<file path="config.mk">
export PLATFORM = ihp-sg13g2
export DESIGN_NAME = vc_arb_requester
export DESIGN_NICKNAME = d
export VERILOG_FILES = /design/src/rtl/vc_arb_requester_pkg.sv /design/src/rtl/vc_arb_req_fifo.sv /design/src/rtl/vc_arb_requester.sv
export SDC_FILE = /design/constraint.sdc
export NUM_CORES = 1
export LEC_CHECK = 0
export BUFFER_PORTS_ARGS = -buffer_cell sg13g2_buf_2
export CELL_PAD_IN_SITES_DETAIL_PLACEMENT = 1
export CELL_PAD_IN_SITES_GLOBAL_PLACEMENT = 1
export CORE_MARGIN = 18
export CORE_UTILIZATION = 52
export CTS_BUF_LIST = sg13g2_buf_8
export DETAILED_ROUTE_END_ITERATION = 7
export GPL_ROUTABILITY_DRIVEN = 0
export PLACE_DENSITY_LB_ADDON = 0.05
export SYNTH_ARGS = -nofsm -noshare
export SYNTH_HDL_FRONTEND = slang
export SYNTH_SLANG_ARGS = --single-unit
</file>
<file path="constraint.sdc">
create_clock -name clk -period 1.36 [get_ports clk]
set_input_delay 0 -clock clk [delete_from_list [all_inputs] [get_ports clk]]
set_output_delay 0 -clock clk [all_outputs]
set_load 0.005 [all_outputs]
</file>
<file path="src/rtl/vc_arb_requester_pkg.sv">
// Shared constants and helpers for the arbiter requester endpoint.
package vc_arb_requester_pkg;

  localparam int VC_ARB_MAX_WAIT_DEFAULT = 15;
  localparam int VC_ARB_CNT_NBITS        = 8;

  // Pointer width for a buffer of n entries (n >= 2).
  function automatic int vc_clog2(input int n);
    int w;
    w = 0;
    while ((1 << w) < n) w++;
    return w;
  endfunction

endpackage

</file>
<file path="src/rtl/vc_arb_req_fifo.sv">
// Small circular buffer holding messages waiting for an arbiter grant.
module vc_arb_req_fifo
  import vc_arb_requester_pkg::*;
#(
  parameter int p_msg_nbits = 32,
  parameter int p_depth     = 4
) (
  input  logic                   clk,
  input  logic                   reset,
  input  logic                   enq_val_i,
  input  logic [p_msg_nbits-1:0] enq_msg_i,
  output logic                   enq_rdy_o,
  input  logic                   deq_i,
  output logic [p_msg_nbits-1:0] head_msg_o,
  output logic                   not_empty_o
);

  localparam int AW    = vc_clog2(p_depth);
  localparam int CNT_W = AW + 1;
  localparam logic [CNT_W-1:0] CntFull = CNT_W'(p_depth);

  logic [p_depth-1:0][p_msg_nbits-1:0] mem_q;
  logic [AW-1:0]    rd_q, rd_d, wr_q, wr_d;
  logic [CNT_W-1:0] cnt_q, cnt_d;
  logic             enq, deq;

  // Held off during reset so nothing is admitted while state is being cleared.
  assign enq_rdy_o   = !reset && (cnt_q != CntFull);
  assign not_empty_o = (cnt_q != '0);
  assign head_msg_o  = mem_q[rd_q];

  assign enq = enq_val_i && enq_rdy_o;
  assign deq = deq_i && not_empty_o;

  always_comb begin
    wr_d  = enq ? wr_q + AW'(1) : wr_q;
    rd_d  = deq ? rd_q + AW'(1) : rd_q;
    cnt_d = cnt_q + CNT_W'(enq) - CNT_W'(deq);
  end

  always_ff @(posedge clk or posedge reset) begin
    if (reset) begin
      rd_q  <= '0;
      wr_q  <= '0;
      cnt_q <= '0;
    end else begin
      rd_q  <= rd_d;
      wr_q  <= wr_d;
      cnt_q <= cnt_d;
    end
  end

  // Storage needs no reset: the count alone decides which entries are live.
  always_ff @(posedge clk) begin
    if (enq) mem_q[wr_q] <= enq_msg_i;
  end

endmodule

</file>
<file path="src/rtl/vc_arb_requester.sv">
// Requester endpoint: buffers messages, requests an arbiter, launches on grant,
// and tracks how long the head has been waiting.
module vc_arb_requester
  import vc_arb_requester_pkg::*;
#(
  parameter int p_msg_nbits = 32,
  parameter int p_depth     = 4,
  parameter int p_max_wait  = VC_ARB_MAX_WAIT_DEFAULT,
  parameter int p_cnt_nbits = VC_ARB_CNT_NBITS
) (
  input  logic                   clk,
  input  logic                   reset,
  input  logic                   domain,
  input  logic                   enq_val,
  output logic                   enq_rdy,
  input  logic [p_msg_nbits-1:0] enq_msg,
  output logic                   req,
  input  logic                   grant,
  output logic                   out_val,
  output logic [p_msg_nbits-1:0] out_msg,
  output logic [p_cnt_nbits-1:0] wait_count,
  output logic                   starved
);

  logic                   not_empty, deq;
  logic [p_msg_nbits-1:0] head_msg;
  logic                   out_val_q;
  logic [p_msg_nbits-1:0] out_msg_q, out_msg_d;
  logic [p_cnt_nbits-1:0] wait_q, wait_d;
  logic                   starved_q, starved_d;

  // Domain only labels the data; nothing here depends on it.
  logic unused_domain;
  assign unused_domain = domain;

  vc_arb_req_fifo #(
    .p_msg_nbits(p_msg_nbits),
    .p_depth    (p_depth)
  ) u_fifo (
    .clk        (clk),
    .reset      (reset),
    .enq_val_i  (enq_val),
    .enq_msg_i  (enq_msg),
    .enq_rdy_o  (enq_rdy),
    .deq_i      (deq),
    .head_msg_o (head_msg),
    .not_empty_o(not_empty)
  );

  assign req = not_empty;
  assign deq = not_empty && grant;

  always_comb begin
    out_msg_d = deq ? head_msg : out_msg_q;
    wait_d    = wait_q;
    if (!req || deq)      wait_d = '0;
    else if (wait_q != '1) wait_d = wait_q + p_cnt_nbits'(1);
    // Sticky: set on the cycle the count lands on the limit.
    starved_d = starved_q || (wait_d == p_cnt_nbits'(p_max_wait));
  end

  always_ff @(posedge clk or posedge reset) begin
    if (reset) begin
      out_val_q <= 1'b0;
      out_msg_q <= '0;
      wait_q    <= '0;
      starved_q <= 1'b0;
    end else begin
      out_val_q <= deq;
      out_msg_q <= out_msg_d;
      wait_q    <= wait_d;
      starved_q <= starved_d;
    end
  end

  assign out_val    = out_val_q;
  assign out_msg    = out_msg_q;
  assign wait_count = wait_q;
  assign starved    = starved_q;

endmodule
</file>
==> flow_metrics.env, run 1 <==
export IMPL_grt_setup_unrepaired="false"
export IMPL_final_core_util_pct=65.1
export IMPL_syn_inst=477
export IMPL_cp_required_ns=1.54
export IMPL_viasPerCell=5.70
export IMPL_ys_seq_elements=177
export IMPL_drtPass1Iterations=4
export IMPL_grt_overflow=0
export IMPL_antenna_found_initial=0
export IMPL_taps=0
export IMPL_fanout_violations=1
export IMPL_min_to="u_fifo.wr_q[0]"
export IMPL_power_leakage_nw=650
export IMPL_cts_root_buf="buf_8"
export IMPL_r2r_setup_slack_ns=0.12
export IMPL_clock_path_buffers=3
export IMPL_grt_total_usage_pct=8.15
export IMPL_grt_pass1_vias=5295
export IMPL_slew_violations=0
export IMPL_path_max_fanout=8
export IMPL_outcome="finished with violations"
export IMPL_wl_um=24000
export IMPL_whs_ns=0.0650
export IMPL_min_path_type="in2reg"
export IMPL_grt_max_degree=17
export IMPL_diodes=0
export IMPL_boundaryPins=81
export IMPL_synthTopCellsByArea="dfrbpq_1, mux2_1, mux4_1"
export IMPL_syn_area_mm2=0.0142
export IMPL_io_buffers=79
export IMPL_whs_path_depth=4
export IMPL_worst_setup_path_end_kind="flip-flop"
export IMPL_wl_per_cell_um=30.0
export IMPL_cts_tree="built"
export IMPL_numCtsBuffers=49
export IMPL_regToRegEndpoint="u_fifo.mem_q[104]"
export IMPL_synth_warnings=1
export IMPL_drive_gt1_share_pct=20.6
export IMPL_worst_slew_pin_slew_ns=0.269
export IMPL_fmax_ghz=0.807
export IMPL_cts_num_sinks=177
export IMPL_worstHoldStart="reset"
export IMPL_r2r_start="u_fifo.cnt_q[0]"
export IMPL_synth_seq_area_share_pct=61.0
export IMPL_ys_types=32
export IMPL_fin_crit_sh_pct=91.1
export IMPL_drtIter0Drc=151
export IMPL_maxCapViolations=0
export IMPL_finalNetCount=822
export IMPL_path_clk_slew_ns=0.03
export IMPL_die_area_mm2=0.0405
export IMPL_crit_arrival_ns=1.42
export IMPL_synth_top_cell_by_area="dfrbpq_1"
export IMPL_failed_checks="max-fanout violations"
export IMPL_clk_latency_ns=0.30
export IMPL_finalInstanceArea_mm2=0.0174
export IMPL_fill_cells=1439
export IMPL_path_class="reg2reg"
export IMPL_grt_pass1_wl_um=37700
export IMPL_worstRegToRegCells=5
export IMPL_netlist_area_leader_share_pct=61.0
export IMPL_drc=0
export IMPL_max_slew_margin_pct=89.3
export IMPL_core_mm2=0.0268
export IMPL_p_per_area_mw_per_mm2=1140
export IMPL_dieWidth_um=201
export IMPL_cts_max_level=5
export IMPL_vias=4546
export IMPL_dp_hpwl_um=17400
export IMPL_min_period_ns=1.24
export IMPL_skew_ns=0.00463
export IMPL_place_area_mm2=0.0156
export IMPL_setup_violations=0
export IMPL_startpoint_type="flip-flop"
export IMPL_start_util_pct=53.1
export IMPL_final_antenna_net_count=0
export IMPL_die_h_um=201
export IMPL_syn2layout_area_growth_pct=22.7
export IMPL_vdd_ir_drop_max_uv=9510
export IMPL_placementRows=43
export IMPL_synth_avg_cell_area_um2=29.8
export IMPL_hold_viol=0
[critical path, stage by stage, from the launching register on]
cell and delay, ns:
dfrbpq_1 0.18, nor2_1 0.06, a21oi_2 0.15, and3_1 0.28
buf_2 0.23, mux2_1 0.21
[power by group]
part	total [mW]	internal (mW)	switching [mW]
Sequential	11.3	10.4	0.893
Combinational	4.40	2.97	1.43
Clock	4.17	2.67	1.50
[metrics by stage]
step / worst slack [ns] / instances / total power, mW / setup TNS [ns]
floorplan: 0.152 / 604 / 14.6 / 0
global placement: 0.0488 / 697 / 15.5 / 0
detailed placement: -0.0279 / 697 / 15.7 / -0.231
CTS: 0.0303 / 798 / 20.0 / 0
global route: 0.0268 / 798 / 20.7 / 0
finish: 0.121 / 798 / 19.9 / 0
[cells in the final DEF (no fill, tap or decap), types with 2 or more instances in the layout]
master / Yosys / routed
nor2b_1: 7 / 6
buf_1: 9 / 21
a21oi_1: 9 / 9
nand2b_1: 2 / 2
buf_8: 7 / 49
nand3_1: 4 / 4
or2_1: 2 / 2
mux2_1: 164 / 164
dfrbpq_1: 177 / 177
nand2_1: 5 / 5
and4_1: 3 / 3
nand4_1: 3 / 3
o21ai_1: 3 / 3
buf_4: 8 / 3
nor2_1: 5 / 5
inv_1: 4 / 19
buf_2: 6 / 108
xnor2_1: 3 / 3
tiehi: 1 / 128
and3_1: 2 / 2
mux4_1: 32 / 32
dlygate4sd3_1: 0 / 34
nand3b_1: 2 / 2
xor2_1: 2 / 2
nor3_1: 4 / 4
[per-layer routing]
metal / vias to the layer above / global-route usage (%) / part of all wire (%) / wire length, um
Metal2: 2106 / 21.0 / 58 / 13800
Metal3: 18 / 12.5 / 42 / 10100
Metal1: 2422 / - / - / -
Metal4: 0 / 0 / 0.42 / 101
Metal5: - / 0 / 0 / 0
[Yosys cell counts]
cell	instances
nor4_1	1
nor2_1	5
buf_8	7
and3_1	2
inv_1	4
nand3_1	4
nand2b_1	2
or2_1	2
nor3_1	4
nand4_1	3
buf_1	9
a21oi_2	1
nand2_1	5
mux2_1	164
nand2_2	1
a21oi_1	9
a21o_1	1
buf_4	8
xnor2_1	3
nand2b_2	1
nor2b_1	7
and4_1	3
tiehi	1
and2_1	1
nand3b_1	2
buf_16	6
buf_2	6
mux4_1	32
xor2_1	2
a22oi_1	1
o21ai_1	3
dfrbpq_1	177
[cell families after synthesis]
logic type / synth area share (%)
AOI/OAI and AO/OA: 1.03
xor gates and xnor gates: 0.511
buffers and inverters: 4.89
DFF: 61.0
muxes: 29.5
other: 0.0511
and+or+nand+nor: 2.94
[sequential cells by signal, summed over array words and instances, names as in the netlist]
signal and count:
out_msg 32, u_fifo.mem_q 128, u_fifo.wr_q 2, u_fifo.cnt_q 3
starved 1, out_val 1, wait_count 8, u_fifo.rd_q 2
[worst max path at each step]
stage | start | to | slack, ns | cells after the start
2_1_floorplan | reset | u_fifo.cnt_q[0] | 0.15 | 4
3_3_place_gp | u_fifo.cnt_q[0] | u_fifo.mem_q[93] | 0.05 | 5
3_5_place_dp | reset | u_fifo.mem_q[90] | -0.03 | 6
4_1_cts | u_fifo.cnt_q[2] | out_msg[18] | 0.03 | 6
5_1_grt | u_fifo.cnt_q[1] | u_fifo.mem_q[104] | 0.03 | 5
6_report | u_fifo.cnt_q[0] | u_fifo.mem_q[104] | 0.12 | 5
[final cells by class]
cell class	count	area, um2	area share, %
clock inverters	15	81.6	0.469
repair buffers	166	1730	9.93
inverters	4	21.8	0.125
tie cells	128	929	5.33
multi-input cells	259	4840	27.7
flip-flops and latches	177	8670	49.8
clock buffers	49	1160	6.63
[timing repair]
action                                  in CTS  in global routing
gates resized for setup                      0                  3
endpoints found under the setup margin      30                 11
hold buffers                                34                  0
endpoints found under the hold margin      130                  0
pin swaps                                    2                  0
setup buffers                                3                  0
(Power assumes the default switching activity.)
==> run 2: changes to the inputs <==
- SETUP_SLACK_MARGIN: default -> 0.05
- SYNTH_HIERARCHICAL: default -> 1
==> flow_metrics.env, run 2 <==
export IMPL_outcome="finished with violations"
export IMPL_failed_checks="max-fanout violations"
export IMPL_grt_total_usage_pct=8.42
export IMPL_slew_violations=0
export IMPL_slowest_stage="dfrbpq_1"
export IMPL_wl_metal4_um=100
export IMPL_path_max_fanout=8
export IMPL_final_core_util_pct=68.2
export IMPL_drtPass1Iterations=4
export IMPL_die_area_mm2=0.0397
export IMPL_path_clk_slew_ns=0.03
export IMPL_busiest_layer="Metal2"
export IMPL_final_antenna_net_count=0
export IMPL_syn_inst=475
export IMPL_worst_slew_pin_slew_ns=0.312
export IMPL_cp_required_ns=1.55
export IMPL_diodes=0
export IMPL_min_path_type="in2reg"
export IMPL_drc=0
export IMPL_r2r_setup_slack_ns=0.12
export IMPL_io_buffers=79
export IMPL_start_util_pct=53.7
export IMPL_min_period_ns=1.24
export IMPL_placementRows=42
export IMPL_cts_num_sinks=177
export IMPL_viasPerCell=5.64
export IMPL_path_class="reg2reg"
export IMPL_die_h_um=199
export IMPL_grt_setup_unrepaired="false"
export IMPL_crit_arrival_ns=1.43
export IMPL_ys_types=31
export IMPL_metal2_usage_pct=21.5
export IMPL_cts_max_level=5
export IMPL_groute_layer_metal4_usage_pct=0.123
export IMPL_fin_crit_sh_pct=91.0
export IMPL_dp_hpwl_um=17700
export IMPL_mostFrequentLayoutCells="dfrbpq_1, mux2_1, tiehi"
export IMPL_max_slew_margin_pct=87.6
export IMPL_synthTopCellsByArea="dfrbpq_1, mux2_1, mux4_1"
export IMPL_tns_ns=0
export IMPL_startpoint_type="flip-flop"
export IMPL_clk_latency_ns=0.31
export IMPL_cts_root_buf="buf_8"
export IMPL_r2r_start="u_fifo/cnt_q[1]"
export IMPL_grt_overflow=0
export IMPL_drive_gt1_share_pct=21.4
export IMPL_synth_seq_area_share_pct=62.5
export IMPL_netlist_area_leader_share_pct=62.5
export IMPL_skew_ns=0.00692
export IMPL_slowest_delay_ns=0.25
export IMPL_grt_pass1_vias=5318
export IMPL_fmax_ghz=0.808
export IMPL_worst_setup_path_end_kind="flip-flop"
export IMPL_grt_max_degree=17
export IMPL_synthFlopType="dfrbpq_1"
export IMPL_layout_cells_most_common="dfrbpq_1"
export IMPL_cts_tree="built"
export IMPL_setup_violations=0
export IMPL_synth_top_cell_by_area="dfrbpq_1"
export IMPL_ys_seq_elements=177
export IMPL_metal3_usage_pct=13.0
export IMPL_dp_cells=707
export IMPL_wl_um=24400
export IMPL_metal2_length_um=13900
export IMPL_fill_cells=1364
export IMPL_multiInputGateArea_mm2=0.00486
export IMPL_clock_path_buffers=3
export IMPL_finalPower_mw=20.3
export IMPL_cp_top_family="simple AND/OR/NAND/NOR gates"
export IMPL_grt_pass1_wl_um=38100
export IMPL_syn2layout_area_growth_pct=27.0
export IMPL_hold_viol=0
export IMPL_syn_area_mm2=0.0139
export IMPL_synthTopCellsByCount="dfrbpq_1, mux2_1, mux4_1, buf_2, buf_1"
export IMPL_numCtsBuffers=49
export IMPL_cp_num_buf_inv=2
export IMPL_p_per_area_mw_per_mm2=1160
export IMPL_boundaryPins=81
export IMPL_startpoint="u_fifo/cnt_q[1]"
export IMPL_core_mm2=0.0258
export IMPL_layoutNonFillerInstCount=809
export IMPL_ff_latch_area_mm2=0.00867
export IMPL_worstSetupPathDepth=6
export IMPL_vias=4565
export IMPL_regMostFlops="u_fifo/mem_q"
export IMPL_yosysMostFrequentCell="dfrbpq_1"
export IMPL_power_leakage_nw=582
export IMPL_finalNetCount=833
export IMPL_regToRegEndpoint="u_fifo/mem_q[3]"
export IMPL_synth_avg_cell_area_um2=29.2
export IMPL_worstRegToRegCells=6
export IMPL_wl_per_cell_um=30.2
export IMPL_maxCapViolations=0
export IMPL_taps=0
export IMPL_fanout_violations=1
export IMPL_largest_register_ffs=128
export IMPL_wl_metal3_um=10400
export IMPL_endpoint="u_fifo/mem_q[3]"
export IMPL_path_cells="nor2_2 > and2_1 > nor4_2 > buf_8 > buf_1 > mux2_1"
export IMPL_antenna_found_initial=0
export IMPL_synth_warnings=4
export IMPL_vdd_ir_drop_max_uv=11700
export IMPL_dieWidth_um=199
export IMPL_drtIter0Drc=216
## run 2: layout make-up
| class | count | area share (%) |
|---|---|---|
| clock buffer | 49 | 6.56 |
| timing repair buffer | 173 | 10.7 |
| multi-input combinational | 261 | 27.6 |
| clock inverter | 15 | 0.464 |
| sequential | 177 | 49.2 |
| inverter | 6 | 0.185 |
| tie | 128 | 5.28 |
## run 2: metrics by stage
stage	hold WS [ns]	setup WS [ns]	instance area [um2]
floorplan	0.0272	0.0663	14800
global placement	0.208	0.0878	15800
detailed placement	0.202	0.00105	15800
CTS	0.252	0.0503	17600
global route	0.258	0.0519	17600
finish	0.275	0.123	17600
## run 2: what timing repair did
item / CTS / global route
hold buffers: 35 / 0
setup buffers: 0 / 3
pin swaps: 0 / 0
setup endpoints to repair: 13 / 59
gates resized for setup: 3 / 5
endpoints found under the hold margin: 134 / 0
## run 2: how the worst min path moves through the flow
stage	start	end	slack, ns	cells after the start
floorplan	reset	enq_rdy	0.03	1
global placement	reset	enq_rdy	0.21	3
detailed placement	reset	enq_rdy	0.20	3
CTS	enq_msg[29]	u_fifo/mem_q[29]	0.25	3
global route	enq_msg[4]	u_fifo/mem_q[68]	0.26	3
finish	enq_msg[23]	u_fifo/mem_q[87]	0.27	3
## run 2: worst reg2reg max path: stages, from the launching register on
cell and delay [ns]:
dfrbpq_1 0.25, nor2_2 0.09, and2_1 0.14, nor4_2 0.16
buf_8 0.14, buf_1 0.15, mux2_1 0.19
## run 2: metal layers
layer / vias to the layer above / share of wire, %
Metal1: 2448 / -
Metal2: 2096 / 57
Metal3: 21 / 43
Metal4: 0 / 0.41
Metal5: - / 0
## run 2: kinds of logic (layout without fill, tap and decap cells)
| kind of cell | count (synthesis) | after routing | synth area share, % |
|---|---|---|---|
| AOI/OAI and AO/OA | 15 | 15 | 1.07 |
| xor gates and xnor gates | 7 | 7 | 0.733 |
| buffers and inverters | 36 | 243 | 2.55 |
| DFF | 177 | 177 | 62.5 |
| muxes | 192 | 192 | 29.8 |
| other | 1 | 128 | 0.0523 |
| and+or+nand+nor | 47 | 47 | 3.31 |
## run 2: report_power, final
part | internal, mW | total (mW) | switching, mW
sequential | 10.5 | 11.4 | 0.930
combinational | 3.19 | 4.76 | 1.57
clock | 2.67 | 4.19 | 1.52
total | 16.3 | 20.3 | 4.02
==> run 3: changes to the inputs <==
- CORE_UTILIZATION: 52 -> 51
- CTS_BUF_LIST: sg13g2_buf_8 -> sg13g2_buf_16
- PLACE_DENSITY: default -> 0.88
- PLACE_DENSITY_LB_ADDON: 0.05 -> default
==> flow_metrics.env, run 3 (synthesized netlist as in run 2, its figures left out) <==
export IMPL_syn2layout_area_growth_pct=34.0
export IMPL_worst_setup_path_end_kind="flip-flop"
export IMPL_layout_cells_most_common="dfrbpq_1"
export IMPL_drive_gt1_share_pct=20.8
export IMPL_finalPower_mw=24.1
export IMPL_viasPerCell=6.44
export IMPL_finalInstanceArea_mm2=0.0186
export IMPL_largest_register_ffs=128
export IMPL_grt_total_usage_pct=10.8
export IMPL_mostFrequentLayoutCells="dfrbpq_1, mux2_1, tiehi"
export IMPL_regMostFlops="u_fifo/mem_q"
export IMPL_setup_violations=0
export IMPL_tns_ns=0
export IMPL_whs_ns=0.0389
export IMPL_max_slew_margin_pct=86.7
export IMPL_wl_um=32200
export IMPL_r2r_start="u_fifo/cnt_q[1]"
export IMPL_fin_crit_sh_pct=97.9
export IMPL_grt_max_degree=17
export IMPL_min_path_type="in2reg"
export IMPL_start_util_pct=51.8
export IMPL_clock_path_buffers=3
export IMPL_drtPass1Iterations=4
export IMPL_fill_cells=1336
export IMPL_taps=0
export IMPL_final_core_util_pct=69.4
export IMPL_clk_latency_ns=0.31
export IMPL_slew_violations=0
export IMPL_crit_arrival_ns=1.50
export IMPL_wl_per_cell_um=40.2
export IMPL_fmax_ghz=0.751
export IMPL_die_area_mm2=0.0404
export IMPL_dp_hpwl_um=18200
export IMPL_cts_tree="built"
export IMPL_place_area_mm2=0.0157
export IMPL_min_period_ns=1.33
export IMPL_die_h_um=201
export IMPL_maxCapViolations=0
export IMPL_fanout_violations=1
export IMPL_hold_viol=0
export IMPL_vdd_ir_drop_max_uv=8510
export IMPL_finalNetCount=826
export IMPL_diodes=0
export IMPL_cp_required_ns=1.53
export IMPL_numCtsBuffers=49
export IMPL_drc=0
export IMPL_cts_max_level=5
export IMPL_drtIter0Drc=242
export IMPL_antenna_found_initial=0
export IMPL_skew_ns=0.0290
export IMPL_path_clk_slew_ns=0.02
export IMPL_grt_overflow=0
export IMPL_outcome="finished with violations"
export IMPL_startpoint_type="flip-flop"
export IMPL_cts_num_sinks=177
export IMPL_dieWidth_um=201
export IMPL_vias=5164
export IMPL_cts_root_buf="buf_16"
export IMPL_placementRows=43
export IMPL_grt_pass1_wl_um=47400
export IMPL_startpoint="u_fifo/cnt_q[1]"
export IMPL_grt_setup_unrepaired="false"
export IMPL_path_class="reg2reg"
export IMPL_final_antenna_net_count=0
export IMPL_worstHoldStart="reset"
export IMPL_io_buffers=79
export IMPL_path_max_fanout=7
export IMPL_grt_pass1_vias=5662
export IMPL_power_leakage_nw=609
export IMPL_boundaryPins=81
export IMPL_core_mm2=0.0268
export IMPL_failed_checks="max-fanout violations"
export IMPL_p_per_area_mw_per_mm2=1290
export IMPL_worst_slew_pin_slew_ns=0.335
-- run 3: changes by cell type in the layout (fill, tap and decap cells not counted) --
cell | previous run | this run
buf_1 | 27 | 29
buf_16 | 0 | 49
buf_2 | 99 | 93
buf_8 | 54 | 4
dlygate4sd3_1 | 35 | 33
inv_1 | 21 | 20
inv_2 | 0 | 1
-- run 3: cell type report --
type / instances / area, um2 / area share (%)
clock buffers: 49 / 2220 / 12.0
clock inverters: 15 / 81.6 / 0.439
inverters: 6 / 34.5 / 0.186
multi-input cells: 261 / 4860 / 26.1
flip-flops and latches: 177 / 8670 / 46.7
tie cells: 128 / 929 / 5.00
repair buffers: 166 / 1790 / 9.63
-- run 3: metrics by stage --
stage,worst slack (ns),std cells
3_3_place_gp,0.154,703
4_1_cts,0.0725,799
5_1_grt,0.0111,802
2_1_floorplan,0.0663,602
3_5_place_dp,0.0702,703
6_report,0.0281,802
-- run 3: worst max-delay path: stages, from the launching register on --
cell and delay [ns]:
dfrbpq_1 0.24, nor2_2 0.12, nand2_1 0.15, nand4_1 0.07, buf_4 0.11, buf_4 0.10
buf_1 0.19, mux2_1 0.23
-- run 3: worst paths after layout --
path | to | slack [ns] | depth (start not counted)
min | u_fifo/wr_q[0] | 0.04 | 4
min reg2reg | starved | 0.28 | 1
max in group asynchronous | out_msg[12] | 0.71 | 4
max | u_fifo/mem_q[79] | 0.03 | 7
min in group asynchronous | u_fifo/rd_q[1] | 0.15 | 2
max reg2reg | u_fifo/mem_q[79] | 0.03 | 7
-- run 3: routing by layer --
metal   global-route usage [%]  up-vias  wire length [um]
Metal5                       0        -                 0
Metal4                   0.559        0               966
Metal3                    14.2      116             12000
Metal2                    30.1     2615             19200
Metal1                       -     2433                 -
-- run 3: timing repair --
| action | CTS | global route |
|---|---|---|
| endpoints found under the setup margin | 3 | 38 |
| hold buffers | 32 | 1 |
| endpoints found under the hold margin | 128 | 8 |
| pin swaps | 0 | 2 |
| gates cloned | 0 | 0 |
| setup buffers | 0 | 2 |
| gates resized for setup | 1 | 2 |
-- run 3: where the power goes --
part	switching (mW)	total, mW	internal [mW]
Combinational	1.93	5.07	3.14
Clock	2.09	7.34	5.25
Sequential	1.16	11.6	10.5
